This run uses the IHP SG13G2 PDK with a modified .lib file. The gates' delay, capacitance and power values were changed, so the results differ from those of the original IHP SG13G2. The other PDK files (.lef, .gds, wire RC) are unchanged.

### config.mk
export PLATFORM = ihp-sg13g2
export DESIGN_NAME = log_alog_unit_flat
export DESIGN_NICKNAME = d
export VERILOG_FILES = /design/src/rtl/log_alog_pkg.sv /design/src/rtl/log_alog_unit_if.sv /design/src/rtl/log_alog_unit_alog_core.sv /design/src/rtl/log_alog_unit.sv /design/src/flat_wrapper.sv
export SDC_FILE = /design/constraint.sdc
export NUM_CORES = 1
export LEC_CHECK = 0
export BUFFER_PORTS_ARGS = -buffer_cell sg13g2_buf_4
export CAP_MARGIN = 20
export CORE_MARGIN = 18
export CORE_UTILIZATION = 30
export DETAILED_ROUTE_END_ITERATION = 7
export LIB_FILES = /design/modified/sg13g2_stdcell_typ_1p20V_25C.lib
export PLACE_DENSITY = 0.44
export SLEW_MARGIN = 20
export SYNTH_ARGS = -nofsm -noshare
export SYNTH_HDL_FRONTEND = slang
export SYNTH_HIERARCHICAL = 1
export SYNTH_SLANG_ARGS = --single-unit
### constraint.sdc
create_clock -name clk -period 1.3 [get_ports clk]
set_input_delay 0 -clock clk [delete_from_list [all_inputs] [get_ports clk]]
set_output_delay 0 -clock clk [all_outputs]
set_load 0.02 [all_outputs]
### src/rtl/log_alog_pkg.sv
// log_alog_pkg: shared widths and constants for the Mitchell log2/antilog2 unit.
package log_alog_pkg;
    localparam int FRAC_W = 12;
    localparam int LOG_IN_W = 16;
    localparam int A18_IN_W = 18;
    localparam int A19_IN_W = 19;
    localparam int LOG_INT_OFFSET = 12;
    localparam logic [18:0] LOG2_24 = 19'h0495C;
    // 1.0 in the antilog output formats (1.18 and 1.19)
    localparam logic [18:0] ONE_1P18 = 19'h40000;
    localparam logic [19:0] ONE_1P19 = 20'h80000;
endpackage

### src/rtl/log_alog_unit_if.sv
// log_alog_if: operand and result bundle for the three log/antilog channels.
import log_alog_pkg::*;

interface log_alog_if;
    logic [LOG_IN_W-1:0] log_data;
    logic [4:0]          log_intgr;
    logic [FRAC_W-1:0]   log_frac;
    logic                log_valid;
    logic [A18_IN_W-1:0] a18_data;
    logic [A18_IN_W:0]   a18_out;
    logic [A19_IN_W-1:0] a19_data;
    logic [A19_IN_W:0]   a19_out;
    modport master (output log_data, a18_data, a19_data,
                    input  log_intgr, log_frac, log_valid, a18_out, a19_out);
    modport slave  (input  log_data, a18_data, a19_data,
                    output log_intgr, log_frac, log_valid, a18_out, a19_out);
endinterface

### src/rtl/log_alog_unit_alog_core.sv
// alog_core: combinational Mitchell 2^x; overflow saturates when LOG_ALOG_SAT_EN is defined, else wraps.
import log_alog_pkg::*;

module alog_core #(
    parameter int IN_W  = 18,
    parameter int OUT_W = IN_W + 1
) (
    input  logic [IN_W-1:0]  data,
    output logic [OUT_W-1:0] res
);
    localparam int IW = IN_W - FRAC_W;
    logic signed [IW-1:0] i;
    logic [IW-1:0] n;
    logic [OUT_W-1:0] mant;
    always_comb begin
        i = data[IN_W-1:FRAC_W];
        n = -i;
        mant = {1'b1, data[FRAC_W-1:0], {(OUT_W-1-FRAC_W){1'b0}}};
`ifdef LOG_ALOG_SAT_EN
        res = i[IW-1] ? mant >> n : (i == '0 ? mant : '1);
`else
        res = i[IW-1] ? mant >> n : mant << i;
`endif
    end
endmodule

### src/rtl/log_alog_unit.sv
// log_alog_unit: registered Mitchell log2 (4.12) and two antilog2 channels; LOG_ALOG_SAT_EN saturates antilog overflow.
import log_alog_pkg::*;

module log_alog_unit (
    input logic clk,
    input logic reset,
    log_alog_if.slave bus
);
    logic [3:0] k;
    logic [FRAC_W-1:0] frac_next;
    logic [A18_IN_W:0] a18_next;
    logic [A19_IN_W:0] a19_next;
    // shifting left by 16-k drops the leading one and MSB-aligns the bits below it
    always_comb begin
        k = '0;
        for (int j = 0; j < LOG_IN_W; j++) k = bus.log_data[j] ? 4'(j) : k;
        frac_next = FRAC_W'((bus.log_data << (5'd16 - {1'b0, k})) >> 4);
    end
    alog_core #(.IN_W(A18_IN_W), .OUT_W(A18_IN_W + 1)) u_a18 (.data(bus.a18_data), .res(a18_next));
    alog_core #(.IN_W(A19_IN_W), .OUT_W(A19_IN_W + 1)) u_a19 (.data(bus.a19_data), .res(a19_next));
    always_ff @(posedge clk or posedge reset) begin
        if (reset) begin
            bus.log_valid <= 1'b0;
            bus.log_intgr <= '0;
            bus.log_frac  <= '0;
            bus.a18_out   <= '0;
            bus.a19_out   <= '0;
        end else begin
            bus.log_valid <= |bus.log_data;
            bus.log_intgr <= |bus.log_data ? 5'(k) - 5'(LOG_INT_OFFSET) : '0;
            bus.log_frac  <= frac_next;
            bus.a18_out   <= a18_next;
            bus.a19_out   <= a19_next;
        end
    end
endmodule

### src/flat_wrapper.sv
// flat-port wrapper written by rule: the top's interface ports become plain ports
module log_alog_unit_flat 
  (clk, reset, bus_log_data, bus_a18_data, bus_a19_data, bus_log_intgr, bus_log_frac, bus_log_valid, bus_a18_out, bus_a19_out);
  log_alog_if bus_i ();
  input logic clk;
  input logic reset;
  input wire logic [$bits(bus_i.log_data)-1:0] bus_log_data;
  input wire logic [$bits(bus_i.a18_data)-1:0] bus_a18_data;
  input wire logic [$bits(bus_i.a19_data)-1:0] bus_a19_data;
  output wire logic [$bits(bus_i.log_intgr)-1:0] bus_log_intgr;
  output wire logic [$bits(bus_i.log_frac)-1:0] bus_log_frac;
  output wire logic [$bits(bus_i.log_valid)-1:0] bus_log_valid;
  output wire logic [$bits(bus_i.a18_out)-1:0] bus_a18_out;
  output wire logic [$bits(bus_i.a19_out)-1:0] bus_a19_out;
  assign bus_i.log_data = bus_log_data;
  assign bus_i.a18_data = bus_a18_data;
  assign bus_i.a19_data = bus_a19_data;
  assign bus_log_intgr = bus_i.log_intgr;
  assign bus_log_frac = bus_i.log_frac;
  assign bus_log_valid = bus_i.log_valid;
  assign bus_a18_out = bus_i.a18_out;
  assign bus_a19_out = bus_i.a19_out;
  log_alog_unit u_core (.clk(clk), .reset(reset), .bus(bus_i));
endmodule
### ihp-sg13g2_excerpts/config.mk
# Excerpt of ihp-sg13g2/config.mk
# The design's config.mk overrides what is set with ?=.
export DONT_USE_CELLS += \
sg13g2_lgcp_1 \
sg13g2_sighold \
sg13g2_slgcp_1 \
sg13g2_dfrbp_2
export CORE_MARGIN ?= 17.5
export PLACE_DENSITY ?= 0.65
export MIN_ROUTING_LAYER    ?= Metal2
export MAX_ROUTING_LAYER    ?= Metal5
### ihp-sg13g2_excerpts/tech.lef
# Excerpt of ihp-sg13g2/lef/sg13g2_tech.lef
LAYER Metal2
  TYPE ROUTING ;
  DIRECTION VERTICAL ;
  PITCH 0.48 ;
  WIDTH 0.20 ;
END Metal2
LAYER Metal3
  TYPE ROUTING ;
  DIRECTION HORIZONTAL ;
  PITCH 0.42 ;
  WIDTH 0.20 ;
END Metal3
LAYER Metal4
  TYPE ROUTING ;
  DIRECTION VERTICAL ;
  PITCH 0.48 ;
  WIDTH 0.20 ;
END Metal4
LAYER Metal5
  TYPE ROUTING ;
  DIRECTION HORIZONTAL ;
  PITCH 0.42 ;
  WIDTH 0.20 ;
END Metal5
# Excerpt of ihp-sg13g2/lef/sg13g2_stdcell.lef
SITE CoreSite
  CLASS CORE ;
  SIZE 0.48 BY 3.78 ;
END CoreSite
### ihp-sg13g2_excerpts/setRC.tcl
# Excerpt of ihp-sg13g2/setRC.tcl
# kohm/um and pF/um, for estimates until the routed wires are extracted.
set_layer_rc -layer Metal2 -resistance 2.53519E-03 -capacitance 1.69121E-04
set_layer_rc -layer Metal3 -resistance 1.54329E-03 -capacitance 1.82832E-04
set_layer_rc -layer Metal4 -resistance 6.31424E-04 -capacitance 1.66454E-04
set_layer_rc -layer Metal5 -resistance 6.84051E-04 -capacitance 8.57431E-05
set_wire_rc -signal -resistance 2.07259E-03 -capacitance 1.73072E-04
set_wire_rc -clock -resistance 2.48603E-03 -capacitance 1.44812E-04
### ihp-sg13g2_excerpts/modified/cells.lib
/* modified .lib: these are not the original PDK's values */
/* An excerpt, not the whole library; the values are the modified ones that the flow read. It holds,
   for a selection of cell families, the type with the most total area after synthesis of run 1. It
   also covers part of the worst setup path after layout of run 1. Delay tables are given for some
   arcs of that path, cut to the rows and columns near its slews and loads. Where several tables fit
   an arc's edges, the slowest sets its delay; tables that set no delay on this path are left out.
   The other tables are samples, cut to their first index points. Everything else is left out. */
/* /design/modified/sg13g2_stdcell_typ_1p20V_25C.lib (modified) */
library (sg13g2_stdcell_typ_1p20V_25C) {
  delay_model : table_lookup;
  capacitive_load_unit (1,pf);
  leakage_power_unit : "1pW";
  time_unit : "1ns";
  voltage_unit : "1V";
  input_threshold_pct_fall : 50;
  input_threshold_pct_rise : 50;
  nom_voltage : 1.2;
  output_threshold_pct_fall : 50;
  output_threshold_pct_rise : 50;
  slew_lower_threshold_pct_fall : 20;
  slew_lower_threshold_pct_rise : 20;
  slew_upper_threshold_pct_fall : 80;
  slew_upper_threshold_pct_rise : 80;
  power_lut_template (POWER_7x7ds1) {
    variable_1 : input_transition_time;
    variable_2 : total_output_net_capacitance;
  }
  lu_table_template (TIMING_DELAY_7x7ds1) {
    variable_1 : input_net_transition;
    variable_2 : total_output_net_capacitance;
  }
  power_lut_template (passive_POWER_7x1ds1) {
    variable_1 : input_transition_time;
  }
  cell (sg13g2_a22oi_1) {
    area : 10.8486;
    cell_leakage_power : 104.149;
    pin (Y) {
      direction : "output";
      function : "!((A1*A2)+(B1*B2))";
      timing () {
        related_pin : "A1";
        timing_sense : negative_unate;
        timing_type : combinational;
        cell_rise (TIMING_DELAY_7x7ds1) {
          index_1 ("0.0186, 0.0966");
          index_2 ("0.001, 0.0234");
          values ( \
            "0.0292007, 0.100197", \
            "0.0442951, 0.118182" \
          );
        }
      }
    }
    pin (A1) {
      direction : "input";
      capacitance : 0.00344501;
      rise_capacitance : 0.00341943;
      fall_capacitance : 0.00347058;
    }
    pin (A2) {
      direction : "input";
      capacitance : 0.00343622;
      rise_capacitance : 0.00349324;
      fall_capacitance : 0.00337921;
    }
    pin (B1) {
      direction : "input";
      capacitance : 0.00337204;
      rise_capacitance : 0.00352431;
      fall_capacitance : 0.00321978;
    }
    pin (B2) {
      direction : "input";
      capacitance : 0.00334708;
      rise_capacitance : 0.00341746;
      fall_capacitance : 0.00327672;
    }
  }
  cell (sg13g2_and2_1) {
    area : 9.072;
    cell_leakage_power : 115.592;
    pin (X) {
      direction : "output";
      function : "(A*B)";
      timing () {
        related_pin : "A";
        timing_sense : positive_unate;
        timing_type : combinational;
        cell_rise (TIMING_DELAY_7x7ds1) {
          index_1 ("0.0186, 0.0966, 0.174");
          index_2 ("0.001, 0.0234");
          values ( \
            "0.0477342, 0.097259", \
            "0.0709108, 0.121136", \
            "0.0861199, 0.13694" \
          );
        }
      }
    }
    pin (A) {
      direction : "input";
      capacitance : 0.00249171;
      rise_capacitance : 0.00249348;
      fall_capacitance : 0.00248993;
    }
    pin (B) {
      direction : "input";
      capacitance : 0.0024854;
      rise_capacitance : 0.00253771;
      fall_capacitance : 0.00243309;
    }
  }
  cell (sg13g2_buf_4) {
    area : 14.5152;
    pin (X) {
      direction : "output";
      function : "A";
      timing () {
        related_pin : "A";
        timing_sense : positive_unate;
        timing_type : combinational;
        cell_fall (TIMING_DELAY_7x7ds1) {
          index_1 ("0.0186, 0.0966, 0.174");
          index_2 ("0.001, 0.0936, 0.156");
          values ( \
            "0.0424623, 0.0861193, 0.1102", \
            "0.0678947, 0.112237, 0.136425", \
            "0.084677, 0.130438, 0.154604" \
          );
        }
      }
    }
    pin (A) {
      direction : "input";
      capacitance : 0.00414641;
      rise_capacitance : 0.0043223;
      fall_capacitance : 0.00397052;
    }
  }
  cell (sg13g2_buf_8) {
    area : 23.5872;
    cell_leakage_power : 443.322;
    pin (X) {
      direction : "output";
      function : "A";
    }
    pin (A) {
      direction : "input";
      capacitance : 0.00959367;
      rise_capacitance : 0.00975391;
      fall_capacitance : 0.00943345;
    }
  }
  cell (sg13g2_dfrbpq_1) {
    area : 48.9888;
    cell_leakage_power : 633.04;
    pin (Q) {
      direction : "output";
      function : "IQ";
      timing () {
        related_pin : "CLK";
        timing_sense : non_unate;
        timing_type : rising_edge;
        cell_rise (TIMING_DELAY_7x7ds1) {
          index_1 ("0.0186, 0.0966");
          index_2 ("0.001, 0.0234, 0.039");
          values ( \
            "0.156312, 0.221556, 0.264872", \
            "0.193883, 0.259702, 0.303134" \
          );
        }
      }
    }
    pin (CLK) {
      direction : "input";
      capacitance : 0.00351749;
      rise_capacitance : 0.00377107;
      fall_capacitance : 0.00322165;
      internal_power () {
        rise_power (passive_POWER_7x1ds1) {
          index_1 ("0.0186, 0.0966, 0.174");
          values ( \
            "0.0100526, 0.00970106, 0.00972508" \
          );
        }
      }
    }
    pin (D) {
      direction : "input";
      capacitance : 0.00180292;
      rise_capacitance : 0.0017901;
      fall_capacitance : 0.00181574;
    }
    pin (RESET_B) {
      direction : "input";
      capacitance : 0.00646006;
      rise_capacitance : 0.00647267;
      fall_capacitance : 0.00644954;
    }
    ff (IQ,IQN) {
      clear : "RESET_B'";
      clocked_on : "CLK";
      next_state : "D";
    }
  }
  cell (sg13g2_inv_1) {
    area : 5.4432;
    cell_leakage_power : 42.2121;
    pin (Y) {
      direction : "output";
      function : "!(A)";
      timing () {
        related_pin : "A";
        timing_sense : negative_unate;
        timing_type : combinational;
        cell_rise (TIMING_DELAY_7x7ds1) {
          index_1 ("0.0186, 0.0966");
          index_2 ("0.001, 0.0234");
          values ( \
            "0.0150122, 0.0619747", \
            "0.0290784, 0.0929867" \
          );
        }
      }
    }
    pin (A) {
      direction : "input";
      capacitance : 0.00381371;
      rise_capacitance : 0.00388254;
      fall_capacitance : 0.00374489;
    }
  }
  cell (sg13g2_mux2_1) {
    area : 18.144;
    cell_leakage_power : 211.852;
    pin (X) {
      direction : "output";
      function : "(!S*A0)+(S*A1)";
      timing () {
        related_pin : "S";
        timing_sense : positive_unate;
        timing_type : combinational;
        when : "(!A0 * A1)";
        cell_rise (TIMING_DELAY_7x7ds1) {
          index_1 ("0.0186, 0.0966, 0.174");
          index_2 ("0.001, 0.0234, 0.039");
          values ( \
            "0.0509499, 0.0945958, 0.122118", \
            "0.0714508, 0.115469, 0.14306", \
            "0.0861304, 0.130845, 0.158494" \
          );
        }
      }
      internal_power () {
        related_pin : "S";
        rise_power (POWER_7x7ds1) {
          index_1 ("0.0186, 0.0966, 0.174");
          index_2 ("0.001, 0.0234, 0.039");
          values ( \
            "0.0100752, 0.0104977, 0.0105282", \
            "0.00997383, 0.0103749, 0.0104397", \
            "0.0099392, 0.0102617, 0.01033" \
          );
        }
      }
    }
    pin (A0) {
      direction : "input";
      capacitance : 0.00347569;
      rise_capacitance : 0.00352876;
      fall_capacitance : 0.0034226;
    }
    pin (A1) {
      direction : "input";
      capacitance : 0.00360576;
      rise_capacitance : 0.00365862;
      fall_capacitance : 0.0035529;
    }
    pin (S) {
      direction : "input";
      capacitance : 0.00631289;
      rise_capacitance : 0.00637074;
      fall_capacitance : 0.00625504;
    }
  }
  cell (sg13g2_nand2_1) {
    area : 7.2576;
    cell_leakage_power : 74.746;
    pin (Y) {
      direction : "output";
      function : "!(A*B)";
    }
    pin (A) {
      direction : "input";
      capacitance : 0.00331882;
      rise_capacitance : 0.00336679;
      fall_capacitance : 0.00327085;
    }
    pin (B) {
      direction : "input";
      capacitance : 0.00342484;
      rise_capacitance : 0.00356043;
      fall_capacitance : 0.00328923;
    }
  }
  cell (sg13g2_nand4_1) {
    area : 10.8864;
    pin (Y) {
      direction : "output";
      function : "!(A*B*C*D)";
      timing () {
        related_pin : "A";
        timing_sense : negative_unate;
        timing_type : combinational;
        cell_rise (TIMING_DELAY_7x7ds1) {
          index_1 ("0.0186, 0.0966");
          index_2 ("0.001, 0.0234");
          values ( \
            "0.0201683, 0.0671568", \
            "0.0388687, 0.0991585" \
          );
        }
      }
    }
    pin (A) {
      direction : "input";
      capacitance : 0.00330168;
      rise_capacitance : 0.00333784;
      fall_capacitance : 0.00326552;
    }
    pin (B) {
      direction : "input";
      capacitance : 0.00346189;
      rise_capacitance : 0.00357303;
      fall_capacitance : 0.00335074;
    }
    pin (C) {
      direction : "input";
      capacitance : 0.00348343;
      rise_capacitance : 0.00360918;
      fall_capacitance : 0.00335768;
    }
    pin (D) {
      direction : "input";
      capacitance : 0.00344924;
      rise_capacitance : 0.00358946;
      fall_capacitance : 0.00330903;
    }
  }
  cell (sg13g2_nor2_1) {
    area : 7.2576;
    cell_leakage_power : 105.313;
    pin (Y) {
      direction : "output";
      function : "!(A+B)";
    }
    pin (A) {
      direction : "input";
      capacitance : 0.00322312;
      rise_capacitance : 0.00319291;
      fall_capacitance : 0.00325333;
    }
    pin (B) {
      direction : "input";
      capacitance : 0.0030942;
      rise_capacitance : 0.00317234;
      fall_capacitance : 0.00301606;
    }
  }
  cell (sg13g2_nor4_1) {
    area : 10.8864;
    pin (Y) {
      direction : "output";
      function : "!(A+B+C+D)";
      timing () {
        related_pin : "B";
        timing_sense : negative_unate;
        timing_type : combinational;
        cell_rise (TIMING_DELAY_7x7ds1) {
          index_1 ("0.0966, 0.174");
          index_2 ("0.001, 0.0234");
          values ( \
            "0.119711, 0.355614", \
            "0.13446, 0.374098" \
          );
        }
      }
    }
    pin (A) {
      direction : "input";
      capacitance : 0.00316595;
      rise_capacitance : 0.00312954;
      fall_capacitance : 0.00320236;
    }
    pin (B) {
      direction : "input";
      capacitance : 0.00318318;
      rise_capacitance : 0.0031735;
      fall_capacitance : 0.00319285;
    }
    pin (C) {
      direction : "input";
      capacitance : 0.00315067;
      rise_capacitance : 0.00316534;
      fall_capacitance : 0.00313599;
    }
    pin (D) {
      direction : "input";
      capacitance : 0.00300255;
      rise_capacitance : 0.00309993;
      fall_capacitance : 0.00290517;
    }
  }
  cell (sg13g2_o21ai_1) {
    area : 9.072;
    cell_leakage_power : 138.038;
    pin (Y) {
      direction : "output";
      function : "!((A1+A2)*B1)";
      timing () {
        related_pin : "A2";
        timing_sense : negative_unate;
        timing_type : combinational;
        cell_rise (TIMING_DELAY_7x7ds1) {
          index_1 ("0.0186, 0.0966, 0.174");
          index_2 ("0.001, 0.0234");
          values ( \
            "0.0497112, 0.183909", \
            "0.0747128, 0.214193", \
            "0.0922607, 0.243776" \
          );
        }
      }
      internal_power () {
        related_pin : "B1";
        rise_power (POWER_7x7ds1) {
          index_1 ("0.0186, 0.0966, 0.174");
          index_2 ("0.001, 0.0234, 0.039");
          values ( \
            "0.00138091, 0.00179967, 0.00179346", \
            "0.00125586, 0.00160722, 0.00163899", \
            "0.00137676, 0.00148926, 0.00160045" \
          );
        }
      }
    }
    pin (A1) {
      direction : "input";
      capacitance : 0.00364127;
      rise_capacitance : 0.00374131;
      fall_capacitance : 0.00354123;
    }
    pin (A2) {
      direction : "input";
      capacitance : 0.00360785;
      rise_capacitance : 0.00380974;
      fall_capacitance : 0.00340595;
    }
    pin (B1) {
      direction : "input";
      capacitance : 0.0034664;
      rise_capacitance : 0.00356359;
      fall_capacitance : 0.00336921;
    }
  }
  cell (sg13g2_or3_1) {
    area : 12.7008;
    cell_leakage_power : 70.7153;
    pin (X) {
      direction : "output";
      function : "(A+B+C)";
      timing () {
        related_pin : "A";
        timing_sense : positive_unate;
        timing_type : combinational;
        cell_rise (TIMING_DELAY_7x7ds1) {
          index_1 ("0.0186, 0.0966");
          index_2 ("0.001, 0.0234, 0.039");
          values ( \
            "0.0561641, 0.115011, 0.153039", \
            "0.0917345, 0.150925, 0.188918" \
          );
        }
      }
    }
    pin (A) {
      direction : "input";
      capacitance : 0.00272394;
      rise_capacitance : 0.00273505;
      fall_capacitance : 0.00271284;
    }
    pin (B) {
      direction : "input";
      capacitance : 0.00265401;
      rise_capacitance : 0.0026926;
      fall_capacitance : 0.00261542;
    }
    pin (C) {
      direction : "input";
      capacitance : 0.00252323;
      rise_capacitance : 0.00262436;
      fall_capacitance : 0.00242212;
    }
  }
  cell (sg13g2_xnor2_1) {
    area : 14.5152;
    cell_leakage_power : 155.814;
    pin (Y) {
      direction : "output";
      function : "!(A^B)";
      timing () {
        related_pin : "A";
        timing_sense : non_unate;
        timing_type : combinational;
        cell_rise (TIMING_DELAY_7x7ds1) {
          index_1 ("0.0186, 0.0966, 0.174");
          index_2 ("0.001, 0.0234, 0.039");
          values ( \
            "0.041341, 0.141675, 0.210024", \
            "0.0622727, 0.166123, 0.234748", \
            "0.0752759, 0.187239, 0.256457" \
          );
        }
      }
    }
    pin (A) {
      direction : "input";
      capacitance : 0.00708346;
      rise_capacitance : 0.00712527;
      fall_capacitance : 0.00704164;
    }
    pin (B) {
      direction : "input";
      capacitance : 0.00641127;
      rise_capacitance : 0.00643811;
      fall_capacitance : 0.00638443;
    }
  }
}
Results with the modified .lib:
Word level (Yosys, flattened, before mapping)
Index checks and enable logic that the tools add are counted.
{ "totals": {"reg_bits": 57, "input_bits": 55, "output_inout_bits": 57, "elab_cells": 33} }
{ "classes": {"add_sub_neg": 4, "shift": 5, "mux": 18, "n_reduce_logical": 1} }
{ "op_table": {"columns": ["cell", "count"], "rows": [
  ["two-way mux 4 bit", 14],
  ["two-way mux 20 bit", 1],
  ["<< shifter 20 x 7 -> 20 bit", 1],
  ["right shift 20 x 7 -> 20 bit", 1],
  ["two-way mux 19 bit", 1],
  ["<< shifter 19 x 6 -> 19 bit", 1],
  ["right shift 19 x 6 -> 19 bit", 1],
  ["OR reduction 16 bit", 1],
  ["<< shifter 16 x 5 -> 16 bit", 1],
  ["negation 7 bit", 1],
  ["negation 6 bit", 1],
  ["two-way mux 5 bit", 1],
  ["subtractor 4 x 4 -> 5 bit (second input constant)", 1],
  ["subtractor 5 x 4 -> 5 bit (first input constant)", 1],
  ["two-way mux 1 bit", 1]
]} }

Longest topological paths before layout
Gate-level depths: netlist of run 1.
{ "depth": {"ltp_word": 17, "mapped_depth": 11, "depth_no_buf": 8} }

Hierarchy
The synthesis of run 1 kept the hierarchy.
{ "modules_own_cells": {"columns": ["module", "n_inst", "cells_per_inst", "area_each_um2", "seq_area_each_um2"], "rows": [
  ["log_alog_unit", 1, 237, 4700.9, 2792.4],
  ["alog_core (u_core.u_a19)", 1, 243, 2806.2, 0.0],
  ["alog_core (u_core.u_a18)", 1, 233, 2635.9, 0.0]
]} }

Worst setup path after synthesis of run 1
No wires, ideal clock.
{ "synth_timing": {"path_type": "input -> register", "from": "input port bus_log_data[11]", "to": "register u_core/bus.log_frac[9] (netlist name)", "setup_ps": 128, "arrival_time_ps": 874, "t_required_ps": 1172, "path_slack_ps": 298, "path_stages": 11, "n_path_buf": 3, "path_cell_list": "buf_4 -> nor2_1 -> o21ai_1 -> o21ai_1 -> buf_4 -> mux2_1 -> buf_2 -> nor2_2 -> mux4_1 -> o21ai_1 -> nand4_1"} }
{ "synth_via": {"elab_chain_cells": 7} }
{ "synth_lines": {"columns": ["element", "line_no", "source"], "rows": [
  ["from (decl)", "flat_wrapper.sv:7", "input wire logic [$bits(bus_i.log_data)-1:0] bus_log_data;"],
  ["two-way mux 4 bit (5 in a row)", "log_alog_unit.sv:16", "for (int j = 0; j < LOG_IN_W; j++) k = bus.log_data[j] ? 4'(j) : k;"],
  ["subtractor 5 x 4 -> 5 bit", "log_alog_unit.sv:17", "frac_next = FRAC_W'((bus.log_data << (5'd16 - {1'b0, k})) >> 4);"],
  ["<< shifter 16 x 5 -> 16 bit (*)", "log_alog_unit.sv:17", null],
  ["via u_core.frac_next[9]", "log_alog_unit.sv:10", "logic [FRAC_W-1:0] frac_next;"]
]} }
The timed path passes the listed nets; every way through them passes the cells marked *.

Worst setup path in the final report of run 1
{ "layout_timing": {"from": "input port bus_log_data[11]", "to": "register u_core/bus.log_frac[9] (netlist name)"} }
{ "layout_via": {"elab_chain_cells": 7} }
{ "layout_lines": {"columns": ["element", "line_no"], "rows": [
  ["two-way mux 4 bit (5 in a row)", "log_alog_unit.sv:16"],
  ["subtractor 5 x 4 -> 5 bit", "log_alog_unit.sv:17"],
  ["<< shifter 16 x 5 -> 16 bit (*)", "log_alog_unit.sv:17"],
  ["via u_core.frac_next[9]", "log_alog_unit.sv:10"]
]} }
Marks and branches as above.

Use of the excerpt's cells after synthesis of run 1
{ "synth_cells_by_type": {"columns": ["lib_cell", "count", "area_um2"], "rows": [
  ["dfrbpq_1", 57, 2792.4],
  ["mux2_1", 71, 1288.2],
  ["o21ai_1", 87, 789.3],
  ["nor2_1", 68, 493.5],
  ["a22oi_1", 37, 401.4],
  ["nand2_1", 50, 362.9],
  ["buf_8", 8, 188.7],
  ["and2_1", 17, 154.2],
  ["inv_1", 25, 136.1],
  ["nand4_1", 12, 130.6],
  ["or3_1", 9, 114.3],
  ["buf_4", 6, 87.1],
  ["nor4_1", 6, 65.3],
  ["xnor2_1", 4, 58.1],
  ["types not in the excerpt (26)", 256, 3080.9],
  ["total", 713, 10142.9]
]} }

Cell delays on the worst setup path of the routed design of run 1
Loads are pin plus wire capacitance. Wire resistance can move a delay away from a plain table lookup.
{ "layout_launch": {"path_type": "input -> register", "port_arrival_ns": 0.0000} }
{ "layout_arcs": {"columns": ["lib_cell", "arc", "edge_in_out", "wire_delay_in_ns", "input_transition_ns", "load_cap_pF", "cell_delay_ns", "t_out_ns"], "rows": [
  ["dlygate4sd3_1", "A to X", "fall to fall", 0.0000, 0.0000, 0.0055, 0.2478, 0.2478],
  ["buf_4", "A to X", "fall to fall", 0.0001, 0.0298, 0.0335, 0.0612, 0.3091],
  ["nor2_1", "B to Y", "fall to rise", 0.0005, 0.0266, 0.0048, 0.0534, 0.3629],
  ["o21ai_1", "B1 to Y", "rise to fall", 0.0000, 0.0506, 0.0086, 0.0628, 0.4257],
  ["o21ai_1", "A2 to Y", "fall to rise", 0.0001, 0.0578, 0.0154, 0.1501, 0.5760],
  ["buf_1", "A to X", "rise to rise", 0.0003, 0.1549, 0.0440, 0.1513, 0.7276],
  ["mux2_1", "S to X", "rise to rise", 0.0003, 0.1253, 0.0185, 0.1113, 0.8392],
  ["nand2_2", "A to Y", "rise to fall", 0.0003, 0.0558, 0.0377, 0.0931, 0.9326],
  ["nor4_1", "B to Y", "fall to rise", 0.0006, 0.1042, 0.0097, 0.2130, 1.1462],
  ["o21ai_1", "A1 to Y", "rise to fall", 0.0001, 0.1954, 0.0040, 0.0927, 1.2390],
  ["nand4_1", "A to Y", "fall to rise", 0.0000, 0.0532, 0.0043, 0.0362, 1.2751]
]} }
{ "layout_path_end": {"arrival_time_ns": 1.2752, "t_required_ns": 1.3894, "path_slack_ns": 0.1142} }

Results with the modified .lib:
==> summary.md, run 1 <==
| Metric | Value |
|---|---|
| Largest net degree at the start of global routing | 17 |
| Failing checks | fanout limit |
| Worst Max-Slew Pin Slew | 0.2772 ns |
| Tapcell Cnt | 0 |
| Maximum fanout along the worst path | 8 |
| Final worst path period need | ~1.2 ns |
| CORE AREA | 33,270 um^2 |
| DP Area | approximately 12,000 um^2 |
| Leakage power | 0.8663 uW |
| DRT iter0 DRCs | 487 |
| Yosys warns | 6 |
| Clk sinks | between 50 and 60 |
| Initial antenna violation count | 0 |
| WL final | 28.78 mm |
| Critical Path RT | 1.39 ns |
| GR Layer Usage Metal4 | 0.5295% |
| Share of cells above drive strength 1 | 17.76% |
| Routed via count | 6,153 |
| Busiest grt layer | Metal2 |
| First drt pass iteration count | 4 |
| Worst Setup EP | u_core/bus.log_frac[9]$_DFF_PP0_ |
| Clock slew at reported path FFs | 0.02 ns |
| Vias in the first global route | 6,226 |
| First-pass GRT wire length | 43.35 mm |
| Final hold violations | 0 |
| CTS tree | done |
| Synth area leaders | dfrbpq_1 28%, mux2_1 13%, o21ai_1 7.8% |
| Crit path launch | bus_log_data[11] |
| Critical Setup Path Class | primary input to register |
| MaxCap Viol Count | 0 |
| Yosys reg bits | 57 |
| Fmax achieved | 843.3 MHz |
| Relative slew slack | 88.95% |
| Starting Density | 30.49% |
| Setup_tns | 0 ns |
| Critical path arrival | between 1 and 1.5 ns |
| Average routed wire per standard cell | 32.55 um |
| Status | complete, but fails checks |
| Remaining antenna violation count | 0 |
| GR Util Metal3 | a little under an eighth |
| Synth top area share | 27.53% |
| Number of port buffers | 111 |
| Num CTS Buffers | 17 |
| Dpl hpwl | about 24 mm |
| Crit. End Element | register |
| Slew Viols, Final | 0 |
| Core Util, Final | 38.09% |
| Final setup fails | 0 |
| Max IR drop VDD | 6.191 mV |
| DRC | 0 |
| Die footprint | about 48,000 um^2 |
| Final Instance Area | around 13,000 um^2 |
| Die H | 219.9 um |
| Mapped cell area | 10,140 um^2 |
| Synth area leader | dfrbpq_1 |
| Area grow syn2layout | 24.93% |
| Antenna diodes | 0 |
| GPL Wtd Cong | approximately 0.53 |
| Mean area per synthesized cell | 14.23 um^2 |
| Power per cell area | 474.7 nW/um^2 |
| Die Wd | approximately 220 um |
| CTS max path bufs | 2 |
| Startpoint types | primary input |
| Synth unique cells | 40 |
| H-tree levels | 4 |
| Seq/Total Area, Yosys | between 20% and 30% |
| Synth Net Count | 768 |
| HP Class | primary input to register |
| Max-fanout violation count | 1 |
| Cells after Synth | 713 |
| Total GRT Usage | 7.854% |
| Via density per instance | 6.960 |
| Setup repair after global routing missed its margin | false |
| Tcrit/Tclk final | 91.21% |
| CTS root buffer | buf_8 |
| Fillers | around 2,200 |
| I/O Pins | between 100 and 150 |
| GR Util Metal2 | about a fifth |
| Global route total overflow | 0 |
| Setup bufs post-CTS | 0 |
| Final net count | 934 |
| Core Rows | 48 |
[cell usage after synthesis]
library cell	count
a21o_1	18
a21oi_1	36
a221oi_1	20
a22oi_1	37
and2_1	17
and3_1	5
and4_1	1
buf_1	20
buf_16	1
buf_2	15
buf_4	6
buf_8	8
dfrbpq_1	57
inv_1	25
inv_2	2
mux2_1	71
mux2_2	3
mux4_1	14
nand2_1	50
nand2_2	3
nand2b_1	17
nand2b_2	1
nand3_1	30
nand3b_1	4
nand4_1	12
nor2_1	68
nor2_2	5
nor2b_1	21
nor3_1	15
nor3_2	5
nor4_1	6
nor4_2	2
o21ai_1	87
or2_1	12
or2_2	1
or3_1	9
or3_2	2
or4_1	2
xnor2_1	4
xor2_1	1
[cell families after synthesis]
family | Yosys count | share of synthesized area [%]
flops | 57 | 27.53
mux | 88 | 18.55
simple gates | 288 | 25.71
buf+inv | 77 | 7.424
xor+xnor | 5 | 0.7155
compound gates | 198 | 20.07
[state kept, by name, indices dropped and copies added (netlist names)]
register and flops:
u_core/bus.a19_out 20, u_core/bus.a18_out 19, u_core/bus.log_frac 12, u_core/bus.log_intgr 5, u_core/bus.log_valid 1
[worst min-delay path by stage]
stage,startpoint,endpoint,slack [ns],depth (start not counted)
floorplan,bus_a18_data[17],u_core/bus.a18_out[0]$_DFF_PP0_,0.08,2
global placement,bus_a18_data[17],u_core/bus.a18_out[0]$_DFF_PP0_,0.15,3
detailed placement,bus_a18_data[17],u_core/bus.a18_out[0]$_DFF_PP0_,0.15,3
CTS,bus_log_data[1],u_core/bus.log_intgr[4]$_DFF_PP0_,0.007,3
global route,bus_a18_data[0],u_core/bus.a18_out[14]$_DFF_PP0_,0.009,4
finish,bus_a19_data[0],u_core/bus.a19_out[15]$_DFF_PP0_,0.02,3
[critical path, stage by stage]
cell	delay, ns
dlygate4sd3_1	0.25
buf_4	0.06
nor2_1	0.05
o21ai_1	0.06
o21ai_1	0.15
buf_1	0.15
mux2_1	0.11
nand2_2	0.09
nor4_1	0.21
o21ai_1	0.09
nand4_1	0.04
[per-layer routing]
metal   vias to the layer above  routed length (um)
Metal1                     2995                   -
Metal2                     2943               15000
Metal3                      215               12320
Metal4                        0                1456
Metal5                        -                   0
[per-stage QoR]
stage          power (uW)  cells  hold slack, ns  setup WS, ns
3_3_place_gp         3704    849          0.1545        0.1922
3_5_place_dp         3702    849          0.1534        0.1648
4_1_cts              6064    882        0.007410        0.1343
6_report             6016    884         0.02091        0.1142
2_1_floorplan        3216    713         0.08412        0.1700
5_1_grt              6282    884        0.008862       0.04354
[placed cells by master (no fill, tap or decap), types with 15 or more instances in the layout]
master,count
nor2_1,68
a22oi_1,37
buf_1,70
o21ai_1,87
and2_1,17
inv_1,32
dfrbpq_1,57
mux2_1,71
a21o_1,18
nand2b_1,17
nand3_1,30
nand2_1,50
a21oi_1,36
a221oi_1,20
nor3_1,15
buf_4,111
nor2b_1,21
buf_16,16
[power breakdown]
| part | internal [uW] | switching (uW) |
|---|---|---|
| clock | 1500 | 807 |
| combinational | 586 | 802 |
| sequential | 2300 | 29.4 |
| total | 4380 | 1640 |
[final cells by class]
cell class | count | area (um^2) | share of cell area (%)
multi-input combinational | 579 | 6599 | 52.07
sequential | 57 | 2792 | 22.03
timing repair buffer | 197 | 2344 | 18.50
clock buffer | 17 | 749.3 | 5.913
inverter | 27 | 150.6 | 1.188
clock inverter | 7 | 38.10 | 0.3006
[repair_timing]
action | in CTS | in global routing
hold buffers | 9 | 2
hold endpoints to repair | 9 | 3
setup endpoints to repair | 0 | 0
gates resized for setup | 0 | 0
No activity file was read; power rests on OpenSTA's default activity.
==> run 2: changes to the inputs <==
- ABC_AREA: unset -> 1
- BUFFER_PORTS_ARGS: -buffer_cell sg13g2_buf_4 -> unset
- DONT_BUFFER_PORTS: unset -> 1
- PLACE_DENSITY: 0.44 -> unset
Results with the modified .lib:
==> run 2 against run 1 <==
- the flow still finishes with violations (fanout limit)
- sequential power up 4%
- synthesized area down 10%
- sequential cell count unchanged
- critical path depth up 1
- hold slack worse by 0.018 ns
- die area down 8.4%
- wire length down 19%
- synthesized cell count up 14%
- largest power group unchanged
- highest routed layer unchanged
==> summary.md, run 2 <==
| Metric | Value |
|---|---|
| GPL Wtd Cong | 0.5150 (-3.6%) |
| Commonest cells post-synth | 173 x a21oi_1, 161 x nand2_1, 139 x inv_1 |
| Cell-internal power | 4101 uW (-6.3%) |
| Dpl hpwl | 18.41 mm (-23%) |
| Compound-Gate Fraction of Synth Area | 26.05% (+6.0 points) |
| Pre-CTS WS | 0.2111 ns (+0.04626 ns) |
| Tapcell Cnt | 0 (unchanged) |
| Area grow syn2layout | 16.07% |
| H-tree levels | 4 (unchanged) |
| Crit-path cells | dlygate4sd3_1, nor2_1, a21oi_2, inv_2, nor3_2, a21oi_2, buf_1, a21oi_1, dlygate4sd3_1, a21oi_1, dlygate4sd3_1, a22oi_1 |
| Most flop-heavy register | u_core/bus.a19_out |
| Simple-Gate Fraction of Synth Area | 28.55% (+2.8 points) |
| First drt pass iteration count | 5 (+1) |
| Fillers | 1,977 (-8.9%) |
| WL final | 23.20 mm (-19%) |
| CTS max path bufs | 2 (unchanged) |
| Synth area leaders | dfrbpq_1 31%, a21oi_1 17%, nand2_1 13% |
| Status | complete, but fails checks |
| Worst Max-Slew Pin Slew | 0.2886 ns (+0.01141 ns) |
| MaxCap Viol Count | 0 (unchanged) |
| CORE AREA | 29,640 um^2 (-11%) |
| Sw Ratio | 27.21% (about the same) |
| Antenna diodes | 0 (unchanged) |
| Seq/Total Area, Yosys | 30.58% (+3.0 points) |
| Setup_tns | 0 ns (unchanged) |
| Die footprint | 44,300 um^2 (-8.4%) |
| Final setup fails | 0 (unchanged) |
| Xor and xnor area share after synthesis | 0.9536% (+0.24 points) |
| Failing checks | fanout limit |
| Die Wd | 210.5 um (-4.3%) |
| Final worst path period need | 1.272 ns (+0.08587 ns) |
| First-pass GRT wire length | 35.53 mm (-18%) |
| Final net count | 947 (+1.4%) |
| Power per cell area | 531.5 nW/um^2 (+12%) |
| Yosys warns | 6 (unchanged) |
| Worst setup margin | 0.02837 ns (-0.08587 ns) |
| DRT iter0 DRCs | 331 (-32%) |
| Average routed wire per standard cell | 25.86 um (-21%) |
| Num CTS Buffers | 17 (unchanged) |
| Sequential Power Share | 43.0% (+4.4 points) |
| Count leader, synth | a21oi_1 |
| Slew Viols, Final | 0 (unchanged) |
| Core Rows | 45 (-6.3%) |
| Synth Net Count | 866 (+13%) |
| Share of cells above drive strength 1 | 8.584% (-9.2 points) |
| Crit path launch | bus_log_data[13] |
| Max reg flops | 20 (unchanged) |
| Gate power share | 16.2% (-6.9 points) |
| I/O Pins | 112 (unchanged) |
| Final Instance Area | 10,600 um^2 (-16%) |
| Setup repair after global routing missed its margin | false |
| Vias in the first global route | 5,340 (-14%) |
| Critical Setup Path Class | primary input to register |
| Maximum fanout along the worst path | 8 (unchanged) |
| Most frequent cells in the layout | 171 x a21oi_1, 161 x nand2_1, 146 x inv_1, 60 x nor2_1, 57 x dfrbpq_1 |
| Largest family of logic cells by synthesized area | simple AND/OR/NAND/NOR gates |
| Leading cell type in the layout, fill and taps excluded | a21oi_1 |
| Largest net degree at the start of global routing | 20 (+3) |
| CP max-delay cell | dlygate4sd3_1 |
| DP Area | 9152 um^2 (-22%) |
| Mean area per synthesized cell | 11.26 um^2 (-21%) |
| Most used DFF post-synth | dfrbpq_1 |
| Initial antenna violation count | 0 (unchanged) |
| Critical Path RT | 1.38 ns (about the same) |
| Number of port buffers | 0 (-100%) |
| Crit. End Element | register |
| Yosys reg bits | 57 (unchanged) |
| Remaining antenna violation count | 0 (unchanged) |
| Synth top area share | 30.58% (+3.0 points) |
| Mapped cell area | 9134 um^2 (-10%) |
| Critical path arrival | 1.35 ns (+0.07 ns) |
| Tcrit/Tclk final | 97.82% (+6.6 points) |
| Core Util, Final | 35.77% (-2.3 points) |
| Most frequent CP cell | dlygate4sd3_1 |
| CTS tree | done |
| Via density per instance | 6.128 (-12%) |
| Synth area leader | dfrbpq_1 |
| Starting Density | 30.82% (+0.33 points) |
| Max IR drop VDD | 12.64 mV (+100%) |
| Max-fanout violation count | 1 (unchanged) |
| Cells after Synth | 811 (+14%) |
| Psw | 1533 uW (-6.4%) |
| Clock share of power | 40.8% (+2.5 points) |
| HP Class | primary input to register |
| Synth unique cells | 34 (-15%) |
| Startpoint types | primary input |
| Hold Path Depth | 4 (+1) |
| Overall power | 5635 uW (-6.3%) |
| Clk sinks | 57 (unchanged) |
| CTS root buffer | buf_8 |
| Multiplexer share of the synthesized area | 0.5960% (-18 points) |
| Total GRT Usage | 6.955% (-0.90 points) |
| Final hold violations | 0 (unchanged) |
| Global route total overflow | 0 (unchanged) |
| Routed via count | 5,497 (-11%) |
| Die H | 210.5 um (-4.3%) |
| Leakage power | 0.7819 uW (-9.7%) |
| DRC | 0 (unchanged) |
| Critical Path Max Stage Delay | 0.26 ns (about the same) |
| Relative slew slack | 88.49% (-0.46 points) |
| Fmax achieved | 786.4 MHz (-6.8%) |
| Clock slew at reported path FFs | 0.02 ns (about the same) |
| Top flop regs | u_core/bus.a19_out: 20 flops, u_core/bus.a18_out: 19 flops, u_core/bus.log_frac: 12 flops |
| Hold Startpoint | bus_a19_data[13] |
[run 2: changes by cell type after synthesis, moves of 16 or more]
cell,before,now
a21oi_1,36,173
a221oi_1,20,4
inv_1,25,139
mux2_1,71,3
nand2_1,50,161
o21ai_1,87,15
[run 2: repair_timing]
| action | in CTS | in global routing |
|---|---|---|
| hold buffers | 36 | 2 |
| setup buffers | 0 | 3 |
| hold endpoints to repair | 44 | 1 |
| resized for setup | 0 | 2 |
| endpoints found under the setup margin | 0 | 2 |
[run 2: per-stage QoR]
step           cells  hold WS, ns
2_1_floorplan    811      0.08987
5_1_grt          897      0.01106
4_1_cts          891    0.0007809
3_5_place_dp     831       0.1171
3_3_place_gp     831       0.1155
6_report         897     0.003395
[run 2: power groups by stage]
stage	Combinational, uW	Sequential (uW)	Clock, uW
finish	911	2420	2300
global placement	806	2450	0
detailed placement	808	2440	0
global route	1010	2440	2420
CTS	888	2430	2340
floorplan	658	2410	0
[run 2: cell type report]
class / instances / area, um^2 / share of cell area (%)
Sequential cell: 57 / 2792 / 26.34
Clock buffer: 17 / 749.3 / 7.068
Timing Repair Buffer: 90 / 1002 / 9.447
Multi-Input combinational cell: 573 / 5140 / 48.49
Clock inverter: 7 / 38.10 / 0.3594
Inverter: 153 / 880.0 / 8.301
[run 2: path summary, 6_finish.rpt]
| kind | end | slack (ns) |
|---|---|---|
| max | u_core/bus.log_frac[7]$_DFF_PP0_ | 0.03 |
| min | u_core/bus.a19_out[6]$_DFF_PP0_ | 0.003 |
| max in group asynchronous | u_core/bus.a18_out[5]$_DFF_PP0_ | 0.89 |
| min in group asynchronous | u_core/bus.log_intgr[4]$_DFF_PP0_ | 0.04 |
[run 2: layer usage]
| metal | global-route usage [%] | vias to the layer above | routed length [um] |
|---|---|---|---|
| Metal5 | 0 | - | 0 |
| Metal3 | 10.75 | 168 | 10020 |
| Metal4 | 0.05984 | 0 | 860 |
| Metal2 | 17.80 | 2503 | 12320 |
| Metal1 | - | 2826 | - |
[run 2: cell families (layout without fill, tap and decap cells)]
family / after synthesis / after routing
AND/OR/NAND/NOR: 321 / 321
AO/OA/AOI/OAI: 243 / 243
buffers and inverters: 181 / 267
flip-flops: 57 / 57
XOR/XNOR: 6 / 6
multiplexers: 3 / 3
[run 2: worst max-delay path, delay by kind of cell]
kind,cells,cell delay (ns)
buffers and inverters,5,0.90
and+or+nand+nor,2,0.23
AOI/OAI and AO/OA,5,0.21
